==> config.mk <==
export PLATFORM = asap7
export DESIGN_NAME = pipelined_adder
export DESIGN_NICKNAME = d
export VERILOG_FILES = /design/src/rtl/adder_pkg.sv /design/src/rtl/adder_stage.sv /design/src/rtl/pipelined_adder.sv
export SDC_FILE = /design/constraint.sdc
export NUM_CORES = 1
export LEC_CHECK = 0
export BUFFER_PORTS_ARGS = -buffer_cell BUFx2_ASAP7_75t_R
export CORE_MARGIN = 1
export CORE_UTILIZATION = 50
export CORNER = BC
export DETAILED_ROUTE_END_ITERATION = 16
export PLACE_DENSITY = 0.76
export SLEW_MARGIN = 20
export SYNTH_ARGS = -nofsm -noshare
export SYNTH_HDL_FRONTEND = slang
export SYNTH_SLANG_ARGS = --single-unit
==> constraint.sdc <==
# times in ps, capacitances in fF
create_clock -name clk -period 475 [get_ports clk]
set_input_delay 23.75 -clock clk [delete_from_list [all_inputs] [get_ports clk]]
set_output_delay 23.75 -clock clk [all_outputs]
set_load 1 [all_outputs]
==> src/rtl/adder_pkg.sv <==
// Shared constants and result bundle for the pipelined adder.
// Optional build macro: ADDER_SATURATE_EN (see pipelined_adder.sv).
package adder_pkg;

    localparam int ADDER_WIDTH  = 32;
    localparam int ADDER_STAGES = 4;

    typedef struct packed {
        logic [ADDER_WIDTH-1:0] sum;
        logic                   cout;
        logic                   overflow;
    } adder_result_t;

endpackage

==> src/rtl/adder_stage.sv <==
// One pipeline slice: CW-bit ripple add of a chunk plus carry-in,
// with registered sum chunk, carry-out and valid, all held while en is low.
module adder_stage
    import adder_pkg::*;
#(
    parameter int CW = 8
) (
    input  logic          clk,
    input  logic          rst,
    input  logic          en,
    input  logic          in_valid,
    input  logic [CW-1:0] a,
    input  logic [CW-1:0] b,
    input  logic          cin,
    output logic          valid_q,
    output logic [CW-1:0] sum_q,
    output logic          cout_q
);

    logic          valid_d;
    logic [CW-1:0] sum_d;
    logic          cout_d;
    logic [CW:0]   c;

    always_comb begin
        c       = '0;
        c[0]    = cin;
        sum_d   = '0;
        for (int i = 0; i < CW; i++) begin
            sum_d[i] = a[i] ^ b[i] ^ c[i];
            c[i+1]   = (a[i] & b[i]) | (c[i] & (a[i] ^ b[i]));
        end
        cout_d  = c[CW];
        valid_d = in_valid;
    end

    always_ff @(posedge clk) begin
        if (rst) begin
            valid_q <= 1'b0;
            sum_q   <= '0;
            cout_q  <= 1'b0;
        end else if (en) begin
            valid_q <= valid_d;
            sum_q   <= sum_d;
            cout_q  <= cout_d;
        end
    end

endmodule

==> src/rtl/pipelined_adder.sv <==
// Carry-pipelined signed adder/subtractor with valid/ready flow control.
// Define ADDER_SATURATE_EN to clamp overflowing sums to the signed limits.
module pipelined_adder
    import adder_pkg::*;
#(
    parameter int WIDTH  = ADDER_WIDTH,
    parameter int STAGES = ADDER_STAGES
) (
    input  logic             clk,
    input  logic             rst,
    input  logic             in_valid,
    output logic             in_ready,
    input  logic [WIDTH-1:0] a,
    input  logic [WIDTH-1:0] b,
    input  logic             cin,
    input  logic             sub,
    output logic             out_valid,
    input  logic             out_ready,
    output logic [WIDTH-1:0] sum,
    output logic             cout,
    output logic             overflow
);

    localparam int CW = WIDTH / STAGES;
    localparam int M  = WIDTH - 1;

    logic                          en;
    logic [WIDTH-1:0]              b_eff;
    logic [STAGES-1:0]             st_vin, st_cin, st_vq, st_cq;
    logic [STAGES-1:0][CW-1:0]     st_a, st_b, st_s;
    logic [STAGES-1:0][WIDTH-1:0]  a_q, a_d, b_q, b_d, ps_q, ps_d;
    logic [WIDTH-1:0]              fin_sum, wrap_sum;
    logic                          fin_ovf;

    assign en        = !out_valid || out_ready;
    assign in_ready  = en;
    assign out_valid = st_vq[STAGES-1];

    // Row k skews the not-yet-added operand chunks and the finished low sum chunks
    always_comb begin
        b_eff     = sub ? ~b : b;
        a_d[0]    = a;
        b_d[0]    = b_eff;
        ps_d[0]   = '0;
        st_vin[0] = in_valid;
        st_cin[0] = sub | cin;
        st_a[0]   = a[CW-1:0];
        st_b[0]   = b_eff[CW-1:0];
        for (int k = 1; k < STAGES; k++) begin
            a_d[k]                  = a_q[k-1];
            b_d[k]                  = b_q[k-1];
            ps_d[k]                 = ps_q[k-1];
            ps_d[k][(k-1)*CW +: CW] = st_s[k-1];
            st_vin[k]               = st_vq[k-1];
            st_cin[k]               = st_cq[k-1];
            st_a[k]                 = a_q[k-1][k*CW +: CW];
            st_b[k]                 = b_q[k-1][k*CW +: CW];
        end
    end

    always_ff @(posedge clk) begin
        if (rst) begin
            a_q  <= '0;
            b_q  <= '0;
            ps_q <= '0;
        end else if (en) begin
            a_q  <= a_d;
            b_q  <= b_d;
            ps_q <= ps_d;
        end
    end

    for (genvar k = 0; k < STAGES; k++) begin : g_stage
        adder_stage #(.CW(CW)) u_stage (
            .clk      (clk),
            .rst      (rst),
            .en       (en),
            .in_valid (st_vin[k]),
            .a        (st_a[k]),
            .b        (st_b[k]),
            .cin      (st_cin[k]),
            .valid_q  (st_vq[k]),
            .sum_q    (st_s[k]),
            .cout_q   (st_cq[k])
        );
    end

    always_comb begin
        wrap_sum = ps_q[STAGES-1];
        wrap_sum[(STAGES-1)*CW +: CW] = st_s[STAGES-1];
        fin_ovf = (a_q[STAGES-1][M] == b_q[STAGES-1][M])
               && (wrap_sum[M] != a_q[STAGES-1][M]);
        fin_sum = wrap_sum;
`ifdef ADDER_SATURATE_EN
        if (fin_ovf) begin
            fin_sum    = {WIDTH{~a_q[STAGES-1][M]}};
            fin_sum[M] = a_q[STAGES-1][M];
        end
`endif
    end

    if (WIDTH == ADDER_WIDTH) begin : g_res_pkg
        adder_result_t res;
        assign res      = {fin_sum, st_cq[STAGES-1], fin_ovf};
        assign sum      = res.sum;
        assign cout     = res.cout;
        assign overflow = res.overflow;
    end else begin : g_res_raw
        assign sum      = fin_sum;
        assign cout     = st_cq[STAGES-1];
        assign overflow = fin_ovf;
    end

endmodule

# Yosys cells after proc, flatten, opt, wreduce, memory -nomap -nowiden
# Index checks and enable logic that the tools add are counted.
[totals]
ff_bits = 344
inputBits = 70
out_inout_bits = 36
elab_cells = 191
[classes]
eq_ne = 2
mux = 1
bitwise_logic = 162
reduce_logical = 3
[ops]
columns = ["operator", "count"]
rows = [
  ["$and A1 B1 Y1", 64],
  ["$xor A1 B1 Y1", 64],
  ["$or A1 B1 Y1", 33],
  ["$mux W32", 1],
  ["$not A32 Y32", 1],
  ["$eq A1 B1 Y1", 1],
  ["$logic_and A1 B1 Y1", 1],
  ["$logic_not A1 Y1", 1],
  ["$logic_or A1 B1 Y1", 1],
  ["$ne A1 B1 Y1", 1],
]

# Depth between registers and ports, before layout
# Gate-level depths: netlist (run 1).
[depth]
ltp_word = 19
mapped_depth = 19
depth_no_buf = 18

# Cells and area by module
# A second synthesis (run 1) with hierarchy kept.
[unflattened]
hier_cells = 927
hier_area_um2 = 123.915
[modules_own_cells]
columns = ["module", "n_inst", "cells_per_inst", "area_each_um2", "seq_area_each_um2"]
rows = [
  ["pipelined_adder", 1, 691, 93.239, 42.574],
  ["adder_stage", 4, 59, 7.669, 2.916],
]

# Worst setup path before layout (run 1)
# Ideal clock, no wire load.
[synth_timing]
path_type = "input to register"
from = "in sub"
to = "reg g_stage[0].u_stage.cout_q"
setup_ps = 10.1
arrival_time_ps = 367.1
required_ps = 464.9
setup_slack_ps = 97.8
cell_stages = 19
path_buffers = 2
path_cell_list = "BUFx2 > BUFx2 > XOR2x2 > FAx1 > INVx1 > FAx1 > INVx1 > FAx1 > INVx1 > FAx1 > INVx1 > FAx1 > INVx1 > FAx1 > INVx1 > FAx1 > FAx1 > OR2x2 > OA211x2"
[synth_between]
elab_chain_cells = 18
word_cells_on_any_way = 34
classes_between = "mux: 1; bitwise: 33"
[synth_lines]
columns = ["element", "line", "text"]
rows = [
  ["from (decl)", "pipelined_adder.sv:16", "input logic sub,"],
  ["$mux W32", "pipelined_adder.sv:41", "b_eff = sub ? ~b : b;"],
  ["$xor A1 B1 Y1", "adder_stage.sv:31", "c[i+1] = (a[i] & b[i]) | (c[i] & (a[i] ^ b[i]));"],
  ["$and A1 B1 Y1", "adder_stage.sv:31", ""],
  ["$or A1 B1 Y1", "adder_stage.sv:31", ""],
  ["$and A1 B1 Y1", "adder_stage.sv:31", ""],
  ["$or A1 B1 Y1", "adder_stage.sv:31", ""],
  ["$and A1 B1 Y1", "adder_stage.sv:31", ""],
  ["$or A1 B1 Y1", "adder_stage.sv:31", ""],
  ["[... 3 more ...]", "-", ""],
  ["$or A1 B1 Y1", "adder_stage.sv:31", ""],
  ["$and A1 B1 Y1", "adder_stage.sv:31", ""],
  ["$or A1 B1 Y1", "adder_stage.sv:31", ""],
  ["$and A1 B1 Y1", "adder_stage.sv:31", ""],
  ["$or A1 B1 Y1", "adder_stage.sv:31", ""],
  ["$and A1 B1 Y1", "adder_stage.sv:31", ""],
  ["$or A1 B1 Y1 (*)", "adder_stage.sv:31", ""],
  ["via g_stage[0].u_stage.cout_d", "adder_stage.sv:22", "logic cout_d;"],
  ["to (signal assigned)", "adder_stage.sv:45", "cout_q <= cout_d;"],
  ["to (decl)", "adder_stage.sv:17", "output logic cout_q"],
]
# The timed path passes the listed nets; every way through them passes the cells marked *.
# A chain may end at the register's enable or synchronous reset.

# Worst setup path in the final report (run 1)
[layout_timing]
from = "reg g_stage[3].u_stage.valid_q"
to = "reg g_stage[3].u_stage.sum_q[6]"
[layout_between]
elab_chain_cells = 2
[layout_lines]
columns = ["element", "line", "text"]
rows = [
  ["from (decl)", "adder_stage.sv:15", "output logic valid_q,"],
  ["from (signal assigned)", "adder_stage.sv:43", "valid_q <= valid_d;"],
  ["$logic_not A1 Y1", "pipelined_adder.sv:35", "assign en = !out_valid || out_ready;"],
  ["$logic_or A1 B1 Y1", "pipelined_adder.sv:35", ""],
  ["to (signal assigned)", "adder_stage.sv:44", "sum_q <= sum_d;"],
  ["to (decl)", "adder_stage.sv:16", "output logic [CW-1:0] sum_q,"],
]
# Every way passes these cells.

==> flow_metrics.py, run 1 <==
metrics = {
    "cells_and_area": {
        "finalNetCount": 1101,
        "stdcell_area_um2": 136.3,
        "area_delta_synth_final_pct": 17.04,
        "final_layout_size_suffix_gt1_share_pct": 46.34,
        "layout_common_cells": "186 x DFFHQNx1, 182 x BUFx2, 161 x INVx1, 161 x OA211x2, 144 x NAND2x1",
        "n_fill_cell": 1157,
        "diodes": 0,
        "final_common_cell": "DFFHQNx1",
        "fin_util_pct": 59.19,
    },
    "route": {
        "dr.first_iter.drc_count": 295,
        "post_drt_wl_per_cell_um": 1.683,
        "num_vias": 7187,
        "drtPass1Iterations": 4,
        "route.m3.wl_um": 915,
        "m4_length_um": 133,
        "drt-m2-wl_um": 789,
        "drc_errors": 0,
        "postRouteAntennaNets": 0,
        "via_per_inst": 6.394,
        "routed.top_layer": "M5",
        "routed_wl_um": 1892,
    },
    "critical_path": {
        "cp-start-kind": "register",
        "cp_cell_sequence": "NOR2x2 > INVx5 > BUFx6f > NAND2x1 > OA211x2",
        "critPathKind": "register to register",
        "cp-end-kind": "register",
        "path_max_fanout": 97,
        "critPathRequiredTime_ps": 529,
        "slowest_delay_ps": 66,
        "worst_path_max_delay_cell": "INVx5",
        "rr_worst_depth": 5,
        "critPathArrivalTime_ps": 407,
    },
    "timing": {
        "drv_slew": 0,
        "setup_tns_ps": 0,
        "min_period_ps": 352.9,
        "fin_crit_sh_pct": 74.29,
        "slew_headroom_pct": 37.46,
        "worst_pin_slew_ps": 200.1,
        "max_freq_mhz": 2834,
        "fin_skew_ps": 4.885,
        "setup_violations": 0,
        "rsz0062_at_grt": "false",
        "finalHoldViolations": 0,
    },
    "die": {
        "ios": 106,
        "core_area_um2": 230.2,
        "die-area_um2": 297.9,
        "start_util_pct": 50.57,
        "die_y_um": 17.26,
        "die_x_um": 17.26,
        "num_rows": 56,
    },
    "clock_tree": {
        "clkTransAtPathRegs_ps": 15,
        "htree_levels": 4,
        "clock-sinks": 186,
        "postCtsSetupBuffers": 0,
        "numCtsBuffers": 17,
        "clock_latency_ps": 65,
        "cts_root_buf": "BUFx4",
        "clk_path_buf_depth": 2,
        "cts_tree": "built",
    },
    "global_route": {
        "gr-total-overflow": 0,
        "grt_pass1_wl_um": 3087,
        "grt_pass1_vias": 6752,
        "grt_max_degree": 115,
        "grtUsageTotal_pct": 7.801,
    },
    "worst_hold_path": {
        "hold_depth": 4,
        "min_path_type": "input pin to register",
    },
    "logic_synthesis": {
        "yosysUniqueCellTypes": 19,
        "synth_nets": 955,
        "yosys.area.top_type": "DFFHQNx1",
        "synth_area_leaders": "DFFHQNx1 47%, OA211x2 16%, NAND2x1 11%, INVx1 6.1%, FAx1 5.6%",
        "yosysTopAreaCellShare_pct": 46.58,
        "syn_inst": 853,
        "ys_ff_latch": 186,
        "yosys_warnings": 1,
        "ys_seq_area_share_pct": 46.58,
        "syn-cell-area_um2": 116.4,
        "syn_avg_cell_area_um2": 0.1365,
    },
    "flow_run": {
        "maxCapViolations": 0,
    },
    "placement": {
        "gp_congestion": 0.5273,
        "hpwl_um": 1297,
        "port_buffers": 105,
        "place_area_um2": 123.1,
    },
    "pwr": {
        "vdd_drop_max_uv": 3452,
        "cellPowerDensity_nw_per_um2": 10550,
        "p_leak_nw": 88.89,
        "finalPower_mw": 1.437,
    },
    "outcome": {
        "status": "complete, no violations",
    },
}
path summary, 6_finish.rpt:
path	from	end	slack, ps
min reg2reg	g_stage[2].u_stage.valid_q$_SDFFE_PP0P_	g_stage[3].u_stage.valid_q$_SDFFE_PP0P_	38
min	rst	g_stage[3].u_stage.valid_q$_SDFFE_PP0P_	0.006
max reg2reg	g_stage[3].u_stage.valid_q$_SDFFE_PP0P_	g_stage[3].u_stage.sum_q[6]$_SDFFE_PP0P_	122
max	g_stage[3].u_stage.valid_q$_SDFFE_PP0P_	g_stage[3].u_stage.sum_q[6]$_SDFFE_PP0P_	122
worst max-delay path: cells and delay by family (launching register included):
family | cells | cell delay [ps]
buffers and inverters | 2 | 121
flip-flops | 1 | 44
AO/OA/AOI/OAI | 1 | 23
AND/OR/NAND/NOR | 2 | 77
area by class of cell:
cell class,instances,area [um2],share of cell area (%)
sequential,186,54.24,39.80
multi-input combinational,440,50.04,36.72
timing repair buffer,191,14.64,10.74
inverter,163,7.203,5.285
clock buffer,19,4.039,2.964
tap,112,3.266,2.396
clock inverter,13,2.858,2.097
metal layers:
layer	vias to the layer above	global-route usage [%]
M1	2946	-
M3	291	15.25
M7	-	0
M5	0	2.156
M4	74	2.344
M2	3876	18.52
M6	0	0
timing repair:
action,in CTS,in global routing
resized for setup,0,0
endpoints found under the hold margin,57,1
hold buffers,76,1
kinds of logic (layout without fill, tap and decap cells):
kind of cell / after synthesis / in the layout / share of synthesized area (%)
xor gates and xnor gates: 32 / 32 / 4.408
adders and majority gates: 32 / 32 / 5.610
DFF: 186 / 186 / 46.58
buffers and inverters: 227 / 386 / 10.44
and+or+nand+nor: 165 / 165 / 12.45
AOI/OAI and AO/OA: 211 / 211 / 20.51
synth_stat cells, drive strengths merged:
library cell,instances
OA211,161
DFFHQN,186
XOR2,23
AOI21,9
AO21,9
OA21,32
AND3,1
XNOR2,9
BUF,64
OR2,18
INV,163
FA,32
NOR2,2
NAND2,144
flip-flops by register name, summed over array words and instances, names as in the netlist:
register / flops
b_q: 1
a_q: 1
g_stage.u_stage.cout_q: 4
a_d: 48
b_d: 48
ps_d: 24
sum: 24
g_stage.u_stage.valid_q: 4
g_stage.u_stage.sum_q: 32
per-stage QoR:
step           instances  worst slack [ps]  hold slack (ps)
2_1_floorplan        853             97.80            33.86
3_3_place_gp        1013             116.1            38.00
3_5_place_dp        1013             112.8            38.41
4_1_cts             1121             136.1            1.342
5_1_grt             1124             120.6           0.2597
6_report            1124             122.1         0.006148
report_power, final:
part	leakage (nW)	total [mW]	switching [mW]	internal [mW]
Clock	5.33	0.533	0.263	0.269
Combinational	53.4	0.224	0.0968	0.127
Sequential	30.1	0.680	0.0242	0.656
Total	88.9	1.44	0.384	1.05
(Power assumes the default switching activity.)
==> inputs of run 2 (changes only) <==
PLACE_DENSITY = 0.78   (was 0.76)
clock period = 309 ps   (was 475 ps; I/O delays follow)
==> run 2 against run 1 <==
The flow now finishes with violations (hold timing, setup timing). Sequential power is 54% higher. Via count up 4.4%. Count of clock-buffer cells in the layout up 1. Critical path type unchanged. Largest cell class unchanged.
==> flow_metrics.py, run 2 (same netlist as run 1, synthesis figures left out) <==
metrics = {
    "flow_run": {
        "maxCapViolations": 0,
    },
    "clock_tree": {
        "clkTransAtPathRegs_ps": 15,
        "cts_root_buf": "BUFx4",
        "cts_tree": "built",
        "clock-sinks": 186,
        "htree_levels": 4,
        "clock_latency_ps": 66,
        "clk_path_buf_depth": 2,
        "numCtsBuffers": 17,
    },
    "route": {
        "drc_errors": 0,
        "post_drt_wl_per_cell_um": 1.714,
        "m4_length_um": 150,
        "route.m3.wl_um": 985,
        "drtPass1Iterations": 4,
        "dr.first_iter.drc_count": 248,
        "drt-m2-wl_um": 814,
        "routed_wl_um": 2010,
        "num_vias": 7504,
        "via_per_inst": 6.397,
        "postRouteAntennaNets": 0,
    },
    "timing": {
        "worst_pin_slew_ps": 193.7,
        "max_freq_mhz": 2922,
        "min_period_ps": 342.2,
        "finalHoldViolations": 1,
        "setup_violations": 6,
        "fin_skew_ps": 5.950,
        "hold_ws_ps": -0.1548,
        "setup_tns_ps": -86.69,
        "drv_slew": 0,
        "slew_headroom_pct": 39.46,
        "setup_ws_ps": -33.21,
        "rsz0062_at_grt": "true",
        "fin_crit_sh_pct": 110.7,
    },
    "critical_path": {
        "rr_worst_depth": 18,
        "critPathArrivalTime_ps": 395,
        "reg2reg_to": "g_stage[1].u_stage.sum_q[7]$_SDFFE_PP0P_",
        "cp_cell_sequence": "INVx2 > FAx1 > INVx1 > FAx1 > INVx1 > FAx1 > INVx1 > FAx1 > INVx1 > FAx1 > INVx1 > FAx1 > INVx1 > FAx1 > INVx1 > FAx1 > NAND2x1 > OA211x2",
        "path_max_fanout": 2,
        "slowest_delay_ps": 41,
        "worst_path_max_delay_cell": "DFFHQNx1",
        "critPathKind": "register to register",
        "reg2reg_slack_ps": -33,
        "worst-path-stages": 18,
        "cp-start-kind": "register",
        "cpLargestDelayFamily": "adder cells",
        "cp-end-kind": "register",
        "endpoint": "g_stage[1].u_stage.sum_q[7]$_SDFFE_PP0P_",
        "startpoint": "b_d[40]$_SDFFE_PP0P_",
        "path_common_cell": "FAx1",
        "crit_buf_inv": 8,
        "r2r_start": "b_d[40]$_SDFFE_PP0P_",
        "critPathRequiredTime_ps": 361,
    },
    "pwr": {
        "vdd_drop_max_uv": 5339,
        "p_leak_nw": 92.13,
        "cellPowerDensity_nw_per_um2": 16170,
        "finalPower_mw": 2.271,
    },
    "placement": {
        "place_area_um2": 123.9,
        "gp_congestion": 0.5462,
        "placedCellCount": 1018,
        "hpwl_um": 1307,
        "port_buffers": 105,
    },
    "cells_and_area": {
        "area_delta_synth_final_pct": 20.64,
        "multiInputGateArea_um2": 50.04,
        "layout_common_cells": "226 x BUFx2, 186 x DFFHQNx1, 161 x OA211x2",
        "finalNetCount": 1150,
        "n_fill_cell": 1057,
        "layout.area.seq_um2": 54.24,
        "instances_no_fill": 1173,
        "diodes": 0,
        "final_common_cell": "BUFx2",
        "fin_util_pct": 61.01,
        "final_layout_size_suffix_gt1_share_pct": 49.39,
        "stdcell_area_um2": 140.5,
    },
    "die": {
        "core_area_um2": 230.2,
        "start_util_pct": 50.57,
        "die_y_um": 17.26,
        "die_x_um": 17.26,
        "ios": 106,
        "num_rows": 56,
        "die-area_um2": 297.9,
    },
    "global_route": {
        "grtUsageTotal_pct": 8.211,
        "grt_max_degree": 108,
        "grt_pass1_wl_um": 3262,
        "gr-total-overflow": 0,
        "grt_pass1_vias": 6987,
    },
    "worst_hold_path": {
        "min_path_type": "input pin to register",
        "hold_depth": 4,
    },
    "outcome": {
        "violations": "hold timing, setup timing",
        "status": "complete, but fails checks",
    },
}
-- run 2: cell types whose count changed in the layout (fill, tap and decap cells not counted), moves of 2 or more --
cell     previous run  this run
BUFx16f             2         0
BUFx2             182       226
BUFx6f              2         8
INVx1             161       155
INVx2               1         7
INVx5               4         2
INVx6               0         4
INVx8               3         0
-- run 2: routing by layer --
layer,up-vias,track usage [%],share of wire [%]
M1,3044,-,-
M2,4033,19.19,40
M3,354,16.23,49
M4,73,2.500,7.5
M5,0,2.304,3.0
M6,0,0,0
M7,-,0,0
-- run 2: repair_timing --
| action | CTS | global route |
|---|---|---|
| endpoints found under the setup margin | 7 | 9 |
| endpoints found under the hold margin | 58 | 4 |
| resized for setup | 4 | 0 |
| setup buffers | 0 | 2 |
| pin swaps | 10 | 6 |
| hold buffers | 119 | 2 |
-- run 2: tightest hold or removal path, cell delays in order --
cell,delay [ps]
BUFx2,11
NOR2x2,10
INVx5,21
AOI21x1,14
-- run 2: worst min-delay path by stage --
| stage | from | endpoint | slack [ps] |
|---|---|---|---|
| 2_1_floorplan | rst | g_stage[3].u_stage.valid_q$_SDFFE_PP0P_ | 26 |
| 3_3_place_gp | rst | g_stage[3].u_stage.valid_q$_SDFFE_PP0P_ | 36 |
| 3_5_place_dp | rst | g_stage[3].u_stage.valid_q$_SDFFE_PP0P_ | 36 |
| 4_1_cts | a[13] | a_d[45]$_SDFFE_PP0P_ | 0.07 |
| 5_1_grt | a[11] | a_d[43]$_SDFFE_PP0P_ | 0.2 |
| 6_report | out_ready | b_d[55]$_SDFFE_PP0P_ | -0.2 |
-- run 2: report_power, final --
group          switching, mW  leakage (nW)  total [mW]  internal (mW)
sequential            0.0375          30.1        1.05           1.01
combinational          0.154          56.2       0.361          0.206
clock                  0.408          5.76       0.865          0.457
-- run 2: cell type report --
class | instances | share of cell area [%]
multi-input cells | 440 | 35.62
well taps | 112 | 2.325
flip-flops and latches | 186 | 38.61
clock buffers | 20 | 3.187
repair buffers | 240 | 12.93
clock inverters | 12 | 2.128
inverters | 163 | 5.190
-- run 2: stage by stage --
| stage | worst slack, ps | hold WS [ps] |
|---|---|---|
| 2_1_floorplan | -20.37 | 25.56 |
| 3_3_place_gp | -23.58 | 36.18 |
| 3_5_place_dp | -29.73 | 36.18 |
| 4_1_cts | -27.08 | 0.07127 |
| 5_1_grt | -46.03 | 0.2011 |
| 6_report | -33.21 | -0.1548 |
==> inputs of run 3 (changes only) <==
SETUP_SLACK_MARGIN = 50.0   (was default)
==> run 3 against run 2 <==
The flow finishes with violations (setup timing). Die area unchanged. Setup slack better by 14 ps. Non-clock buffer count rose by 4. Hold slack better by 0.93 ps. Largest cell class unchanged. Highest routed layer unchanged.
==> flow_metrics.py, run 3 (same netlist as run 1, synthesis figures left out) <==
metrics = {
    "die": {
        "die_y_um": 17.26,
        "die-area_um2": 297.9,
        "core_area_um2": 230.2,
        "num_rows": 56,
        "die_x_um": 17.26,
        "start_util_pct": 50.57,
        "ios": 106,
    },
    "flow_run": {
        "maxCapViolations": 0,
    },
    "pwr": {
        "p_comb_share_pct": 16.5,
        "vdd_drop_max_uv": 4628,
        "p_int_mw": 1.574,
        "pwr-share-clk_pct": 35.7,
        "pwr-share-seq_pct": 47.8,
        "cellPowerDensity_nw_per_um2": 15590,
        "swShare_pct": 28.05,
        "p_leak_nw": 91.66,
        "p_sw_uw": 613.6,
        "finalPower_mw": 2.188,
    },
    "global_route": {
        "grtUsageTotal_pct": 8.541,
        "grt_pass1_wl_um": 3362,
        "grt_max_degree": 103,
        "grt_pass1_vias": 7125,
        "gr-total-overflow": 0,
    },
    "clock_tree": {
        "cts_tree": "built",
        "numCtsBuffers": 17,
        "cts_root_buf": "BUFx4",
        "htree_levels": 4,
        "clkTransAtPathRegs_ps": 17,
        "clock-sinks": 186,
        "clk_path_buf_depth": 2,
        "clock_latency_ps": 66,
    },
    "timing": {
        "min_period_ps": 328.5,
        "drv_slew": 0,
        "slew_headroom_pct": 29.14,
        "rsz0062_at_grt": "true",
        "worst_pin_slew_ps": 226.7,
        "fin_crit_sh_pct": 106.3,
        "fin_skew_ps": 6.770,
        "setup_violations": 5,
        "setup_ws_ps": -19.47,
        "max_freq_mhz": 3044,
        "hold_ws_ps": 0.7795,
        "finalHoldViolations": 0,
    },
    "critical_path": {
        "slowest_delay_ps": 39,
        "critPathRequiredTime_ps": 363,
        "critPathArrivalTime_ps": 383,
        "cpLargestDelayFamily": "adder cells",
        "startpoint": "b_d[40]$_SDFFE_PP0P_",
        "path_max_fanout": 2,
        "crit_buf_inv": 8,
        "critPathKind": "register to register",
        "cp-start-kind": "register",
        "path_common_cell": "FAx1",
        "cp_cell_sequence": "INVx2 > FAx1 > INVx1 > FAx1 > INVx1 > FAx1 > INVx1 > FAx1 > INVx1 > FAx1 > INVx1 > FAx1 > INVx1 > FAx1 > INVx1 > FAx1 > NAND2x1 > OA211x2",
        "cp-end-kind": "register",
        "r2r_start": "b_d[40]$_SDFFE_PP0P_",
        "worst_path_max_delay_cell": "DFFHQNx1",
    },
    "route": {
        "drc_errors": 0,
        "dr.first_iter.drc_count": 304,
        "drtPass1Iterations": 4,
        "drt-m2-wl_um": 818,
        "routed_wl_um": 2031,
        "route.m3.wl_um": 967,
        "num_vias": 7574,
        "postRouteAntennaNets": 0,
        "m4_length_um": 161,
        "via_per_inst": 6.435,
        "post_drt_wl_per_cell_um": 1.726,
    },
    "cells_and_area": {
        "final_layout_size_suffix_gt1_share_pct": 49.58,
        "n_fill_cell": 1042,
        "instances_no_fill": 1177,
        "area_delta_synth_final_pct": 20.50,
        "diodes": 0,
        "final_common_cell": "BUFx2",
        "fin_util_pct": 60.94,
        "finalNetCount": 1154,
        "layout_common_cells": "229 x BUFx2, 186 x DFFHQNx1, 161 x OA211x2",
    },
    "worst_hold_path": {
        "min_path_type": "input pin to register",
        "min_from": "rst",
    },
    "placement": {
        "gp_congestion": 0.5507,
        "hpwl_um": 1312,
        "port_buffers": 105,
        "placedCellCount": 1019,
    },
    "outcome": {
        "status": "complete, but fails checks",
        "violations": "setup timing",
    },
}
run 3: final timing paths:
kind	to	slack [ps]	cells after the start
setup / recovery	g_stage[1].u_stage.sum_q[7]$_SDFFE_PP0P_	-19	18
hold / removal	b_d[49]$_SDFFE_PP0P_	0.8	5
setup reg to reg	g_stage[1].u_stage.sum_q[7]$_SDFFE_PP0P_	-19	18
hold reg to reg	b_d[53]$_SDFFE_PP0P_	47	2
run 3: layout make-up:
type / instances / area [um2] / share of cell area (%)
flip-flops and latches: 186 / 54.24 / 38.66
repair buffers: 244 / 18.59 / 13.25
clock inverters: 15 / 3.499 / 2.494
well taps: 112 / 3.266 / 2.328
clock buffers: 17 / 3.368 / 2.401
multi-input cells: 440 / 50.04 / 35.66
inverters: 163 / 7.305 / 5.206
run 3: repair_timing:
| item | CTS | global route |
|---|---|---|
| cloned | 0 | 0 |
| setup endpoints to repair | 14 | 16 |
| resized for setup | 3 | 5 |
| setup buffers | 0 | 1 |
| endpoints found under the hold margin | 58 | 1 |
| pin swaps | 8 | 19 |
| hold buffers | 124 | 1 |
run 3: tightest hold or removal path: stages:
cell	delay [ps]
BUFx2	10
BUFx2	14
BUFx2	21
AO21x1	14
AOI21x1	6
run 3: through the flow:
stage               cell area (um2)  setup WS (ps)  setup TNS, ps
floorplan                     116.9         -20.37         -61.40
finish                        140.3         -19.47         -56.87
global route                  140.3         -35.97         -180.4
detailed placement            124.0         -26.24         -143.6
CTS                           139.9         -22.81         -63.14
global placement              124.0         -22.10         -97.75
run 3: power by group through the flow:
stage | sequential, mW | clock, mW | combinational [mW]
finish | 1.05 | 0.781 | 0.361
global route | 1.05 | 0.814 | 0.379
CTS | 1.05 | 0.785 | 0.358
detailed placement | 1.08 | 0 | 0.321
global placement | 1.07 | 0 | 0.318
floorplan | 1.07 | 0 | 0.269
run 3: layer usage:
metal  share of wire, %  track usage (%)  vias to the layer above
M5                  4.1            3.140                        0
M7                    0                0                        -
M1                    -                -                     3052
M3                   48            16.23                      358
M4                  7.9            2.370                       76
M6                    0                0                        0
M2                   40            20.34                     4088
